## src/rtl/wb_port_arbiter.sv

```systemverilog
// ---------------------------------------------------------------------------
// wb_port_arbiter
//
// Shares the single register-file write port between the in-order pipeline
// writeback and a long-latency unit (LU). The pipeline normally wins. A
// saturating starvation counter forces the LU through after STARVE_LIMIT lost
// cycles; the displaced pipeline write is parked in a one-entry hold buffer,
// the front of the pipe is stalled for one cycle, and the held write commits
// in the following (HOLD) cycle.
//
// Ports
//   clk, rst_n              core clock, asynchronous active-low reset
//   i_pipe_reg_write        EX/WB writeback enable
//   i_pipe_rd               EX/WB destination register
//   i_pipe_alu_result       EX/WB ALU result
//   i_pipe_mem_data         EX/WB load data
//   i_pipe_mem_to_reg       selects load data over ALU result
//   i_lu_valid/rd/data      LU result request (held stable until accepted)
//   o_lu_ready              LU result accepted this cycle
//   o_rf_we/waddr/wdata     register-file write port (combinational)
//   o_stall_req             freeze IF/EX and bubble EX/WB this cycle
//   o_hold_valid/rd/data    hold-buffer contents, for forwarding
//   o_proto_err             sticky: pipeline write arrived while in HOLD
// ---------------------------------------------------------------------------
module wb_port_arbiter #(
   parameter int STARVE_LIMIT = 4
) (
   input  logic        clk,
   input  logic        rst_n,
   input  logic        i_pipe_reg_write,
   input  logic [4:0]  i_pipe_rd,
   input  logic [31:0] i_pipe_alu_result,
   input  logic [31:0] i_pipe_mem_data,
   input  logic        i_pipe_mem_to_reg,
   input  logic        i_lu_valid,
   input  logic [4:0]  i_lu_rd,
   input  logic [31:0] i_lu_data,
   output logic        o_lu_ready,
   output logic        o_rf_we,
   output logic [4:0]  o_rf_waddr,
   output logic [31:0] o_rf_wdata,
   output logic        o_stall_req,
   output logic        o_hold_valid,
   output logic [4:0]  o_hold_rd,
   output logic [31:0] o_hold_data,
   output logic        o_proto_err
);

   // A zero limit still needs a one-bit counter to keep the logic well formed.
   localparam int            CW    = (STARVE_LIMIT > 0) ? $clog2(STARVE_LIMIT + 1) : 1;
   localparam logic [CW-1:0] LIMIT = CW'(STARVE_LIMIT);

   typedef enum logic {
      S_IDLE = 1'b0,
      S_HOLD = 1'b1
   } state_t;

   state_t        r_state;
   state_t        w_state_next;
   logic [CW-1:0] r_wait_cnt;
   logic [CW-1:0] w_wait_cnt_next;
   logic [CW-1:0] w_wait_inc;
   logic          r_hold_valid;
   logic [4:0]    r_hold_rd;
   logic [31:0]   r_hold_data;
   logic          r_proto_err;

   logic          w_pipe_req;
   logic [31:0]   w_pipe_data;
   logic          w_lu_req;
   logic          w_lu_zero;
   logic          w_forced;
   logic          w_capture;
   logic          w_we;
   logic [4:0]    w_waddr;
   logic [31:0]   w_wdata;
   logic          w_lu_ready;
   logic          w_stall;

   assign w_pipe_req  = i_pipe_reg_write && (i_pipe_rd != 5'd0);
   assign w_pipe_data = i_pipe_mem_to_reg ? i_pipe_mem_data : i_pipe_alu_result;
   assign w_lu_req    = i_lu_valid && (i_lu_rd != 5'd0);
   // Writes to x0 are architecturally discarded, so the LU is simply acked.
   assign w_lu_zero   = i_lu_valid && (i_lu_rd == 5'd0);
   assign w_forced    = (r_wait_cnt >= LIMIT);
   assign w_wait_inc  = w_forced ? r_wait_cnt : (r_wait_cnt + CW'(1));

   always_comb begin
      w_state_next    = r_state;
      w_wait_cnt_next = r_wait_cnt;
      w_we            = 1'b0;
      w_waddr         = 5'd0;
      w_wdata         = 32'd0;
      w_lu_ready      = w_lu_zero;
      w_stall         = 1'b0;
      w_capture       = 1'b0;
      case (r_state)
         S_IDLE: begin
            if (w_pipe_req && w_lu_req) begin
               if (w_forced) begin
                  // LU takes the port; pipe write is parked for next cycle.
                  w_we            = 1'b1;
                  w_waddr         = i_lu_rd;
                  w_wdata         = i_lu_data;
                  w_lu_ready      = 1'b1;
                  w_wait_cnt_next = '0;
                  w_capture       = 1'b1;
                  w_stall         = 1'b1;
                  w_state_next    = S_HOLD;
               end else begin
                  w_we            = 1'b1;
                  w_waddr         = i_pipe_rd;
                  w_wdata         = w_pipe_data;
                  w_wait_cnt_next = w_wait_inc;
               end
            end else if (w_pipe_req) begin
               w_we    = 1'b1;
               w_waddr = i_pipe_rd;
               w_wdata = w_pipe_data;
               if (!i_lu_valid) begin
                  w_wait_cnt_next = '0;
               end
            end else if (w_lu_req) begin
               w_we            = 1'b1;
               w_waddr         = i_lu_rd;
               w_wdata         = i_lu_data;
               w_lu_ready      = 1'b1;
               w_wait_cnt_next = '0;
            end else if (!i_lu_valid) begin
               w_wait_cnt_next = '0;
            end
         end
         S_HOLD: begin
            // The held write always wins; a pending LU keeps accruing wait.
            w_we         = 1'b1;
            w_waddr      = r_hold_rd;
            w_wdata      = r_hold_data;
            w_state_next = S_IDLE;
            if (w_lu_req) begin
               w_wait_cnt_next = w_wait_inc;
            end else if (!i_lu_valid) begin
               w_wait_cnt_next = '0;
            end
         end
         default: begin
            w_state_next = S_IDLE;
         end
      endcase
   end

   always_ff @(posedge clk or negedge rst_n) begin
      if (!rst_n) begin
         r_state      <= S_IDLE;
         r_wait_cnt   <= '0;
         r_hold_valid <= 1'b0;
         r_hold_rd    <= 5'd0;
         r_hold_data  <= 32'd0;
         r_proto_err  <= 1'b0;
      end else begin
         r_state    <= w_state_next;
         r_wait_cnt <= w_wait_cnt_next;
         if (w_capture) begin
            r_hold_valid <= 1'b1;
            r_hold_rd    <= i_pipe_rd;
            r_hold_data  <= w_pipe_data;
         end else if (r_state == S_HOLD) begin
            r_hold_valid <= 1'b0;
         end
         // Upstream ignored the stall: the pipe write is lost, flag it.
         if ((r_state == S_HOLD) && w_pipe_req) begin
            r_proto_err <= 1'b1;
         end
      end
   end

   // Combinational outputs are held quiet while reset is asserted.
   assign o_rf_we      = rst_n && w_we;
   assign o_rf_waddr   = rst_n ? w_waddr : 5'd0;
   assign o_rf_wdata   = rst_n ? w_wdata : 32'd0;
   assign o_lu_ready   = rst_n && w_lu_ready;
   assign o_stall_req  = rst_n && w_stall;
   assign o_hold_valid = r_hold_valid;
   assign o_hold_rd    = r_hold_rd;
   assign o_hold_data  = r_hold_data;
   assign o_proto_err  = r_proto_err;

endmodule

```

## config.mk

```make
export PLATFORM = ihp-sg13g2
export DESIGN_NAME = wb_port_arbiter
export DESIGN_NICKNAME = d
export VERILOG_FILES = /design/src/rtl/wb_port_arbiter.sv
export SDC_FILE = /design/constraint.sdc
export NUM_CORES = 1
export LEC_CHECK = 0
export BUFFER_PORTS_ARGS = -buffer_cell sg13g2_buf_2
export CAP_MARGIN = 40
export CELL_PAD_IN_SITES_DETAIL_PLACEMENT = 1
export CELL_PAD_IN_SITES_GLOBAL_PLACEMENT = 2
export CORE_UTILIZATION = 30
export CTS_CLUSTER_DIAMETER = 200
export DETAILED_ROUTE_END_ITERATION = 16
export PLACE_DENSITY = 0.86
export REMOVE_ABC_BUFFERS = 1
export SLEW_MARGIN = 20
export SYNTH_ARGS = -nofsm -noshare
export SYNTH_HDL_FRONTEND = slang
export SYNTH_SLANG_ARGS = --single-unit
```

## constraint.sdc

```tcl
create_clock -name clk -period 1.9 [get_ports clk]
set_input_delay 0.285 -clock clk [delete_from_list [all_inputs] [get_ports clk]]
set_output_delay 0.285 -clock clk [all_outputs]
set_load 0.1 [all_outputs]
```

# [Yosys cells after proc, flatten, opt, wreduce, memory -nomap -nowiden]
# Cells that the tools add are included.
# W data, S select, Z words.
[op_classes] addsub=1 reduce_logical=12 muxes=36 magnitude_cmp=1 n_bitwise=1
[op_table] operator="$mux W32" count=6
[op_table] operator="$pmux W32 S2" count=1
[op_table] operator="$mux W5" count=5
[op_table] operator="$mux W3" count=7
[op_table] operator="$mux W1" count=13
[op_table] operator="$pmux W5 S2" count=1
[op_table] operator="$reduce_bool A5 Y1" count=2
[op_table] operator="$logic_and A1 B1 Y1" count=8
[op_table] operator="$pmux W3 S2" count=1
[op_table] operator="$logic_not A5 Y1" count=1
[op_table] operator="$pmux W1 S2" count=2
[op_table] operator="$add A3 B1 Y3 const B" count=1
[op_table] operator="$ge A3 B3 Y1 const B" count=1
[op_table] operator="$reduce_bool A2 Y1" count=1
[op_table] operator="$not A1 Y1" count=1
[totals] wordCells=57 output_inout_bits=79 input_bits=111 regBits=43

# [Logic depth before layout (Yosys ltp)]
# Gate-level depths: netlist of the first run.
[depth] word_depth=7 depth_mapped=6 mapped_depth_nobuf=5

# [Worst setup path after synthesis of the first run]
# Ideal clock, no wire load.
[synth_timing] path_type="in2out" start="input i_lu_rd[2]" end="output o_rf_wdata[0]" setup_slack_ns=-0.057 n_path_buf=1 required_time_ns=1.615 arrival_ns=1.672 cell_stages=6 cell_sequence="or4_1 o21ai_1 nor2b_2 buf_8 a221oi_1 nor2_1"
[synth_via] elab_chain_len=7 word_cells_on_any_way=8 cone_classes="mux (5); reduce/logical (3)"
[synth_rtl] item="from (decl)" line="36" source="input logic [4:0] i_lu_rd,"
[synth_rtl] item="$reduce_bool A5 Y1 (*)" line="82" source="assign w_lu_req = i_lu_valid && (i_lu_rd != 5'd0);"
[synth_rtl] item="$logic_and A1 B1 Y1 (*)" line="82"
[synth_rtl] item="$mux W32" line="123" source="end else if (w_lu_req) begin"
[synth_rtl] item="$mux W32" line="116" source="end else if (w_pipe_req) begin"
[synth_rtl] item="$mux W32 (*)" line="99" source="if (w_pipe_req && w_lu_req) begin"
[synth_rtl] item="$pmux W32 S2 (*)" line="97" source="case (r_state)"
[synth_rtl] item="$mux W32 (*)" line="179" source="assign o_rf_wdata = rst_n ? w_wdata : 32'd0;"
[synth_rtl] item="to (decl)" line="41" source="output logic [31:0] o_rf_wdata,"
# Mark *: on every way between the ends. The rest lies on a longest branch, timed or not.

# [Final worst setup path of the first run]
[layout_timing] start="input i_lu_rd[4]" end="output o_rf_wdata[6]"
# The elaborated chain is that of the path after synthesis.

==> flow_summary.toml, run 1 <==
[worst_setup_path]
reg2reg_slack_ps = 430
path_buf_inv = 4
cp-end-kind = "primary output"
start_kind = "input port"
arrival_ps = 1560
cp_cell_sequence = "buf_2 > or4_1 > o21ai_1 > nor2_2 > buf_4 > buf_2 > a221oi_1 > nor2_2 > buf_16"
critPathKind = "input port to primary output"
cp.required_ps = 1620
max_stage_delay_ps = 260
crit_family = "simple AND/OR/NAND/NOR gates"
cp_slowest_cell = "or4_1"
critPathMaxFanout = 8

[timing]
skew_ps = 5.21
fanout_violations = 0
setup-violations-final = 0
hold_ws_ps = 275
slew_headroom_pct = 89.0
fmaxAchievable_mhz = 541
finalHoldViolCount = 0
drv_slew = 0
post-route-min-period_ps = 1850
period_share_pct = 97.4
worstMarginPinSlew_ps = 276

[pwr]
p_seq_share_pct = 50.8
swShare_pct = 28.3
power.internal_w = 0.00180
powerDensity_nw_per_um2 = 287
irDropWorstVdd_mv = 2.80
power_leakage_nw = 545
p_switching_w = 0.000712
pwr-share-comb_pct = 33.3
total_power_w = 0.00252
pwr-share-clk_pct = 15.9

[clocking]
cts_root_buffer = "buf_4"
cts.path.max_buffers = 2
cts_tree = "done"
htreeDepth = 3
clock_latency_ps = 230
cts_made_buffers = 9
hold_buffers = 0
clock-sinks = 43
path_clk_slew_ps = 50

[worst_hold_path]
hold_class = "input port to flop"

[route]
drtAntennaViolNets = 0
routed_wl_um = 18300
drt_iter0_drc = 226
via_count = 3144
first_pass_iters = 6
drc_errors = 0
via_per_inst = 5.97
wl_per_cell_um = 34.7

[placement]
io_buffers = 189
place_inst = 508
globalplace.congestion = 0.588
hpwlAfterDp_um = 15400

[die]
initial_core_util_pct = 30.8
coreArea_um2 = 16800
die_w_um = 166
die_area_um2 = 27600
fp.dieH_um = 166
tap_cells = 0
num_rows = 34
io_pins = 190

[outcome]
status = "completed"

[grt]
grt_pass1_vias = 3509
grt_max_degree = 9
antenna_found_initial = 0
grtUsageTotal_pct = 8.67
grt_overflow_total = 0
grt_pass1_wl_um = 26800

[yosys]
synth_ff_type = "dfrbpq_1"
netlist_instances = 291
synth_top_cell_by_area = "dfrbpq_1"
synth_top_cells_by_area = "dfrbpq_1 41%, mux2_1 25%, a221oi_1 10%, o21ai_1 7.9%, nor2_1 5.5%"
avgSynthCellArea_um2 = 17.7
yosysWarnings = 1
synth_cell_types = 23
netlist_area_um2 = 5160
yosysMostFrequentCell = "mux2_1"
synth_top_area_share_pct = 40.8
yosys-top-cells-count = "70 x mux2_1, 45 x o21ai_1, 43 x dfrbpq_1"
ys_seq_area_share_pct = 40.8
ys_seq_elements = 43

[final_layout]
layout.nets = 635
nFillCells = 1113
syn_to_final_growth_pct = 69.9
antennaDiodeCount = 0
drive_gt1_share_pct = 46.5
fin_cells = 527

[job]
maxCapViolCount = 0
layer usage:
layer,wire length (µm),global-route usage (%),vias up
Metal1,-,-,1600
Metal5,0,0,-
Metal4,244,0.0986,0
Metal3,7540,12.8,41
Metal2,10500,23.0,1503
power groups by stage:
stage | Clock (W) | Combinational, W | Sequential [W]
3_3_place_gp | 0 | 0.000810 | 0.00129
2_1_floorplan | 0 | 0.000305 | 0.00140
4_1_cts | 0.000417 | 0.000823 | 0.00128
5_1_grt | 0.000462 | 0.000871 | 0.00128
6_report | 0.000401 | 0.000837 | 0.00128
3_5_place_dp | 0 | 0.000822 | 0.00130
cells in the final DEF (no fill, tap or decap), drive strengths merged:
| cell | n |
|---|---|
| a21oi | 2 |
| and3 | 2 |
| or4 | 1 |
| nand2b | 1 |
| or2 | 2 |
| and2 | 5 |
| o21ai | 45 |
| dfrbpq | 43 |
| nor2b | 2 |
| nor4 | 2 |
| mux2 | 70 |
| nor3 | 2 |
| a221oi | 37 |
| a21o | 2 |
| or3 | 1 |
| buf | 259 |
| inv | 11 |
| nor2 | 40 |
final cells by class:
type                       count  area (µm²)  area share [%]
clock inverter                 5        27.2           0.310
clock buffer                   9         131            1.49
inverter                       6        32.7           0.372
sequential                    43        2110            24.0
multi-input combinational    214        2830            32.3
timing repair buffer         250        3640            41.5
stage by stage:
step | setup TNS [ps] | utilization (%) | instance area [µm²] | setup slack (ps)
after floorplan | -45660 | - | 4880 | -1320
after global placement | 0 | 50.5 | 8470 | 56.7
after detailed placement | 0 | 50.5 | 8470 | 10.1
after CTS | 0 | 51.4 | 8620 | 7.24
after global routing | -33.5 | 52.3 | 8770 | -30.6
final | 0 | 52.3 | 8770 | 50.2
final timing paths:
| check | from | end | depth (start not counted) |
|---|---|---|---|
| worst max register to register | r_wait_cnt[2] | o_hold_data[25] | 7 |
| max in group asynchronous | rst_n | o_hold_data[16] | 4 |
| worst min register to register | o_proto_err | o_proto_err | 2 |
| min in group asynchronous | rst_n | o_hold_data[6] | 1 |
| worst min-delay path | i_pipe_rd[2] | o_hold_rd[2] | 2 |
| worst max-delay path | i_lu_rd[4] | o_rf_wdata[6] | 9 |
what timing repair did:
item                                    4_1_cts  5_1_grt
endpoints found under the setup margin        0       28
resized for setup                             0       26
setup buffers                                 0        5
endpoints found under the hold margin         0        0
worst register-to-register path, stage delays in order (launching register included):
cell      delay [ps]
dfrbpq_1         240
and2_1           110
o21ai_1           70
buf_1            100
nor3_1           230
buf_2            230
buf_2            190
mux2_1           190
flip-flops by register name (all words and copies together), names as in the netlist:
name,flops
o_hold_data,32
o_hold_rd,5
o_hold_valid,1
o_proto_err,1
r_state,1
r_wait_cnt,3
cell families after synthesis:
logic type	after synthesis	synth area share (%)
mux	70	24.6
compound gates	86	19.2
flops	43	40.8
buf+inv	34	6.08
simple gates	58	9.32
Power figures use the tool's default switching activity.
==> run 2: changes to the inputs <==
--- a/config.mk
+++ b/config.mk
@@ -5,15 +5,16 @@
 export SDC_FILE = /design/constraint.sdc
 export NUM_CORES = 1
 export LEC_CHECK = 0
+export ABC_AREA = 1
 export BUFFER_PORTS_ARGS = -buffer_cell sg13g2_buf_2
 export CAP_MARGIN = 40
 export CELL_PAD_IN_SITES_DETAIL_PLACEMENT = 1
 export CELL_PAD_IN_SITES_GLOBAL_PLACEMENT = 2
+export CORE_MARGIN = 24
 export CORE_UTILIZATION = 30
 export CTS_CLUSTER_DIAMETER = 200
 export DETAILED_ROUTE_END_ITERATION = 16
 export PLACE_DENSITY = 0.86
-export REMOVE_ABC_BUFFERS = 1
 export SLEW_MARGIN = 20
 export SYNTH_ARGS = -nofsm -noshare
 export SYNTH_HDL_FRONTEND = slang
==> flow_summary.toml, run 2 <==
[outcome]
status = "completed"

[final_layout]
largest_register_ffs = 32
antennaDiodeCount = 0
layout_commonest_cell = "buf_2"
layout.nets = 828
layout_common_cells = "156 x buf_2, 85 x nand2_1, 73 x nor2b_1"
drive_gt1_share_pct = 29.6
syn_to_final_growth_pct = 53.3

[timing]
post-route-min-period_ps = 1760
setup-violations-final = 0
fin_setup_tns_ps = 0
fanout_violations = 0
drv_slew = 0
fmaxAchievable_mhz = 570
finalHoldViolCount = 0
skew_ps = 4.62
grt_setup_unrepaired = "no"
worstMarginPinSlew_ps = 303
slew_headroom_pct = 87.9
period_share_pct = 92.4

[route]
drc_errors = 0
first_pass_iters = 4
routed_wl_um = 21700
drtAntennaViolNets = 0
via_per_inst = 5.41
via_count = 3897
wl_per_cell_um = 30.2
drt_iter0_drc = 143

[die]
die_w_um = 193
fp.dieH_um = 193
tap_cells = 0
initial_core_util_pct = 31.1
num_rows = 37
coreArea_um2 = 20200
die_area_um2 = 37200
io_pins = 190

[clocking]
cts_made_buffers = 9
hold_buffers = 0
cts.path.max_buffers = 2
clock_latency_ps = 170
clock-sinks = 43
path_clk_slew_ps = 30
htreeDepth = 3
cts_tree = "done"
cts_root_buffer = "buf_8"

[yosys]
yosysWarnings = 1
ys_seq_elements = 43
ys_seq_area_share_pct = 33.5
synth_top_cells_by_area = "dfrbpq_1 33%, nor2b_1 11%, nand2_1 9.8%, mux2_1 9.2%, a21oi_1 6.2%"
synth_ff_type = "dfrbpq_1"
synth_top_area_share_pct = 33.5
syn_nets = 602
avgSynthCellArea_um2 = 12.8
synth_cell_types = 21
netlist_instances = 491
yosys-top-cells-count = "85 x nand2_1, 73 x nor2b_1, 45 x inv_1"
netlist_area_um2 = 6290
synth_top_cell_by_area = "dfrbpq_1"
yosysMostFrequentCell = "nand2_1"

[worst_setup_path]
cp-end-kind = "primary output"
critPathKind = "input port to primary output"
critPathMaxFanout = 7
start_kind = "input port"
arrival_ps = 1470
cp.required_ps = 1620

[grt]
grtUsagemetal3_pct = 12.7
grt_pass1_vias = 4310
grt_overflow_total = 0
grtUsageTotal_pct = 7.77
grt_util_metal2_pct = 19.1
top_usage_layer = "Metal2"
antenna_found_initial = 0
grt_pass1_wl_um = 32200
grt_max_degree = 9
metal4_usage_pct = 0

[pwr]
irDropWorstVdd_mv = 12.0
power_leakage_nw = 682
powerDensity_nw_per_um2 = 314
total_power_w = 0.00303

[placement]
globalplace.congestion = 0.572
hpwlAfterDp_um = 18800
io_buffers = 189

[worst_hold_path]
hold_class = "flop to flop"

[job]
maxCapViolCount = 0
[run 2: cell type report]
class                   count  area [µm²]
inverters                  46         252
flip-flops and latches     43        2110
multi-input cells         364        3400
clock buffers               9         212
repair buffers            253        3650
clock inverters             5        27.2
fillers                  1478       10600
[run 2: power by group]
group | switching, W | internal (W) | total (W)
sequential | 0.0000271 | 0.00126 | 0.00129
clock | 0.000262 | 0.000356 | 0.000619
combinational | 0.000696 | 0.000420 | 0.00112
[run 2: critical path, cell delays in order]
cell and delay [ps]:
buf_2 50, inv_1 40, nand3_1 90, nand2_1 140, inv_2 60, nand2_2 90
buf_2 130, buf_2 120, nor2b_1 80, nor2_1 50, nor2b_1 170, buf_16 140
[run 2: per-stage QoR]
| step | setup slack (ps) | instances | hold slack [ps] | util, % | instance area [µm²] |
|---|---|---|---|---|---|
| floorplan | 155 | 491 | 279 | - | 6290 |
| global placement | 178 | 706 | 277 | 46.5 | 9400 |
| detailed placement | 112 | 706 | 280 | 46.5 | 9400 |
| CTS | 106 | 720 | 284 | 47.7 | 9640 |
| global route | 3.12 | 720 | 282 | 47.7 | 9650 |
| finish | 145 | 720 | 286 | 47.7 | 9650 |
[run 2: logic make-up after synthesis]
logic type	share of synthesized area [%]
simple gates	31.9
compound gates	12.9
buf+inv	12.5
flops	33.5
mux	9.23
[run 2: path summary, 6_finish.rpt]
check / startpoint / end / slack [ps] / cells after the start
setup / recovery: i_lu_rd[4] / o_rf_wdata[22] / 140 / 12
hold / removal: o_proto_err / o_proto_err / 290 / 1
setup reg to reg: r_state / o_hold_data[31] / 490 / 7
hold reg to reg: o_proto_err / o_proto_err / 290 / 1
max in group asynchronous: rst_n / o_hold_data[15] / 750 / 4
min in group asynchronous: rst_n / o_hold_rd[1] / 330 / 1
[run 2: per-layer routing]
| layer | wire length (µm) | share of wire, % |
|---|---|---|
| Metal5 | 0 | 0 |
| Metal3 | 9760 | 45 |
| Metal2 | 11800 | 54 |
| Metal4 | 198 | 0.91 |
[run 2: repair_timing]
item / CTS / global route
endpoints found under the setup margin: 0 / 8
hold endpoints to repair: 0 / 0
resized for setup: 0 / 2
setup buffers: 0 / 0
==> run 3: changes to the inputs <==
==> constraint.sdc (replaced) <==
create_clock -name clk -period 1.9 [get_ports clk]
set_input_delay 0.095 -clock clk [delete_from_list [all_inputs] [get_ports clk]]
set_output_delay 0.095 -clock clk [all_outputs]
set_load 0.1 [all_outputs]
==> flow_summary.toml, run 3 (synthesized netlist as in run 2, its figures left out) <==
[pwr]
irDropWorstVdd_mv = 17.8
total_power_w = 0.00290
powerDensity_nw_per_um2 = 329
power_leakage_nw = 702

[worst_setup_path]
crit_family = "simple AND/OR/NAND/NOR gates"
max_stage_delay_ps = 310
cp_slowest_cell = "nand3_1"
cp-end-kind = "primary output"
start_kind = "flop"
cp.required_ps = 1800
path_buf_inv = 3
critPathMaxFanout = 8
cp_cell_sequence = "nand3_1 > buf_2 > buf_4 > nand3_1 > nand2_1 > nor2_1 > nor2b_1 > buf_2"
critPathKind = "flop to primary output"
arrival_ps = 1430

[timing]
period_share_pct = 80.4
worstMarginPinSlew_ps = 317
setup-violations-final = 0
fin_setup_tns_ps = 0
fmaxAchievable_mhz = 654
finalHoldViolCount = 0
fanout_violations = 0
drv_slew = 0
hold_ws_ps = 112
post-route-min-period_ps = 1530
layout_setup_ws_ps = 372
grt_setup_unrepaired = "no"
slew_headroom_pct = 87.4
skew_ps = 2.78

[grt]
grtUsagemetal3_pct = 12.8
grt_max_degree = 9
metal4_usage_pct = 0
grt_pass1_wl_um = 32400
grt_util_metal2_pct = 19.3
grt_overflow_total = 0
grtUsageTotal_pct = 7.83
antenna_found_initial = 0
top_usage_layer = "Metal2"
grt_pass1_vias = 4354

[clocking]
cts_setup_buffers = 0
path_clk_slew_ps = 30
clock-sinks = 43
cts_tree = "done"
clock_latency_ps = 170
cts.path.max_buffers = 2
htreeDepth = 3
hold_buffers = 0
cts_root_buffer = "buf_8"
cts_made_buffers = 9
cts_resized = 0

[job]
maxCapViolCount = 0

[die]
coreArea_um2 = 20200
num_rows = 37
initial_core_util_pct = 31.1
die_w_um = 193
die_area_um2 = 37200
io_pins = 190
tap_cells = 0
fp.dieH_um = 193

[final_layout]
largest_register_ffs = 32
layout_common_cells = "176 x buf_2, 85 x nand2_1, 73 x nor2b_1"
drive_gt1_share_pct = 29.4
layout_commonest_cell = "buf_2"
antennaDiodeCount = 0
multiInputGateArea_um2 = 3400
layout.nets = 828
syn_to_final_growth_pct = 40.1
fin_cells = 720
seqCellArea_um2 = 2110
nFillCells = 1542

[route]
routed_wl_um = 21900
drc_errors = 0
via_per_inst = 5.39
via_count = 3883
wl_per_cell_um = 30.5
first_pass_iters = 4
drtAntennaViolNets = 0
drt_iter0_drc = 184

[placement]
hpwlAfterDp_um = 18900
globalplace.congestion = 0.576
place_inst = 706
io_buffers = 189
dp_slack_ps = 422

[worst_hold_path]
hold_class = "input port to flop"

[outcome]
status = "completed"
run 3: power by group:
group	total (W)	switching, W	internal [W]
combinational	0.00101	0.000683	0.000323
clock	0.000605	0.000248	0.000356
sequential	0.00129	0.0000272	0.00126
run 3: path summary, 6_finish.rpt:
path                          startpoint              end  slack [ps]  cells after the start
setup / recovery           r_wait_cnt[2]   o_rf_wdata[17]         370                      8
hold / removal              i_pipe_rd[0]     o_hold_rd[0]         110                      3
setup reg to reg                 r_state  o_hold_data[15]         470                      7
hold reg to reg              o_proto_err      o_proto_err         280                      1
max in group asynchronous          rst_n  o_hold_data[19]        1190                      3
min in group asynchronous          rst_n     o_hold_rd[1]         160                      1
run 3: cell type report:
cell class                 instances  area share [%]
inverter                          46            2.86
multi-input combinational        364            38.5
clock buffer                       9            2.41
sequential                        43            23.9
timing repair buffer             253            32.0
clock inverter                     5           0.309
run 3: metrics by stage:
stage	utilization [%]	instance area [µm²]
2_1_floorplan	-	6290
3_3_place_gp	42.4	8580
3_5_place_dp	42.4	8580
4_1_cts	43.6	8820
5_1_grt	43.6	8820
6_report	43.6	8820
run 3: metal layers:
metal | vias to the layer above | wire length, µm
Metal2 | 1765 | 11900
Metal5 | - | 0
Metal3 | 55 | 9740
Metal4 | 0 | 343
Metal1 | 2063 | -
run 3: tightest hold or removal path: stages:
cell and delay [ps]:
buf_2 70, nand2_1 40, o21ai_1 40
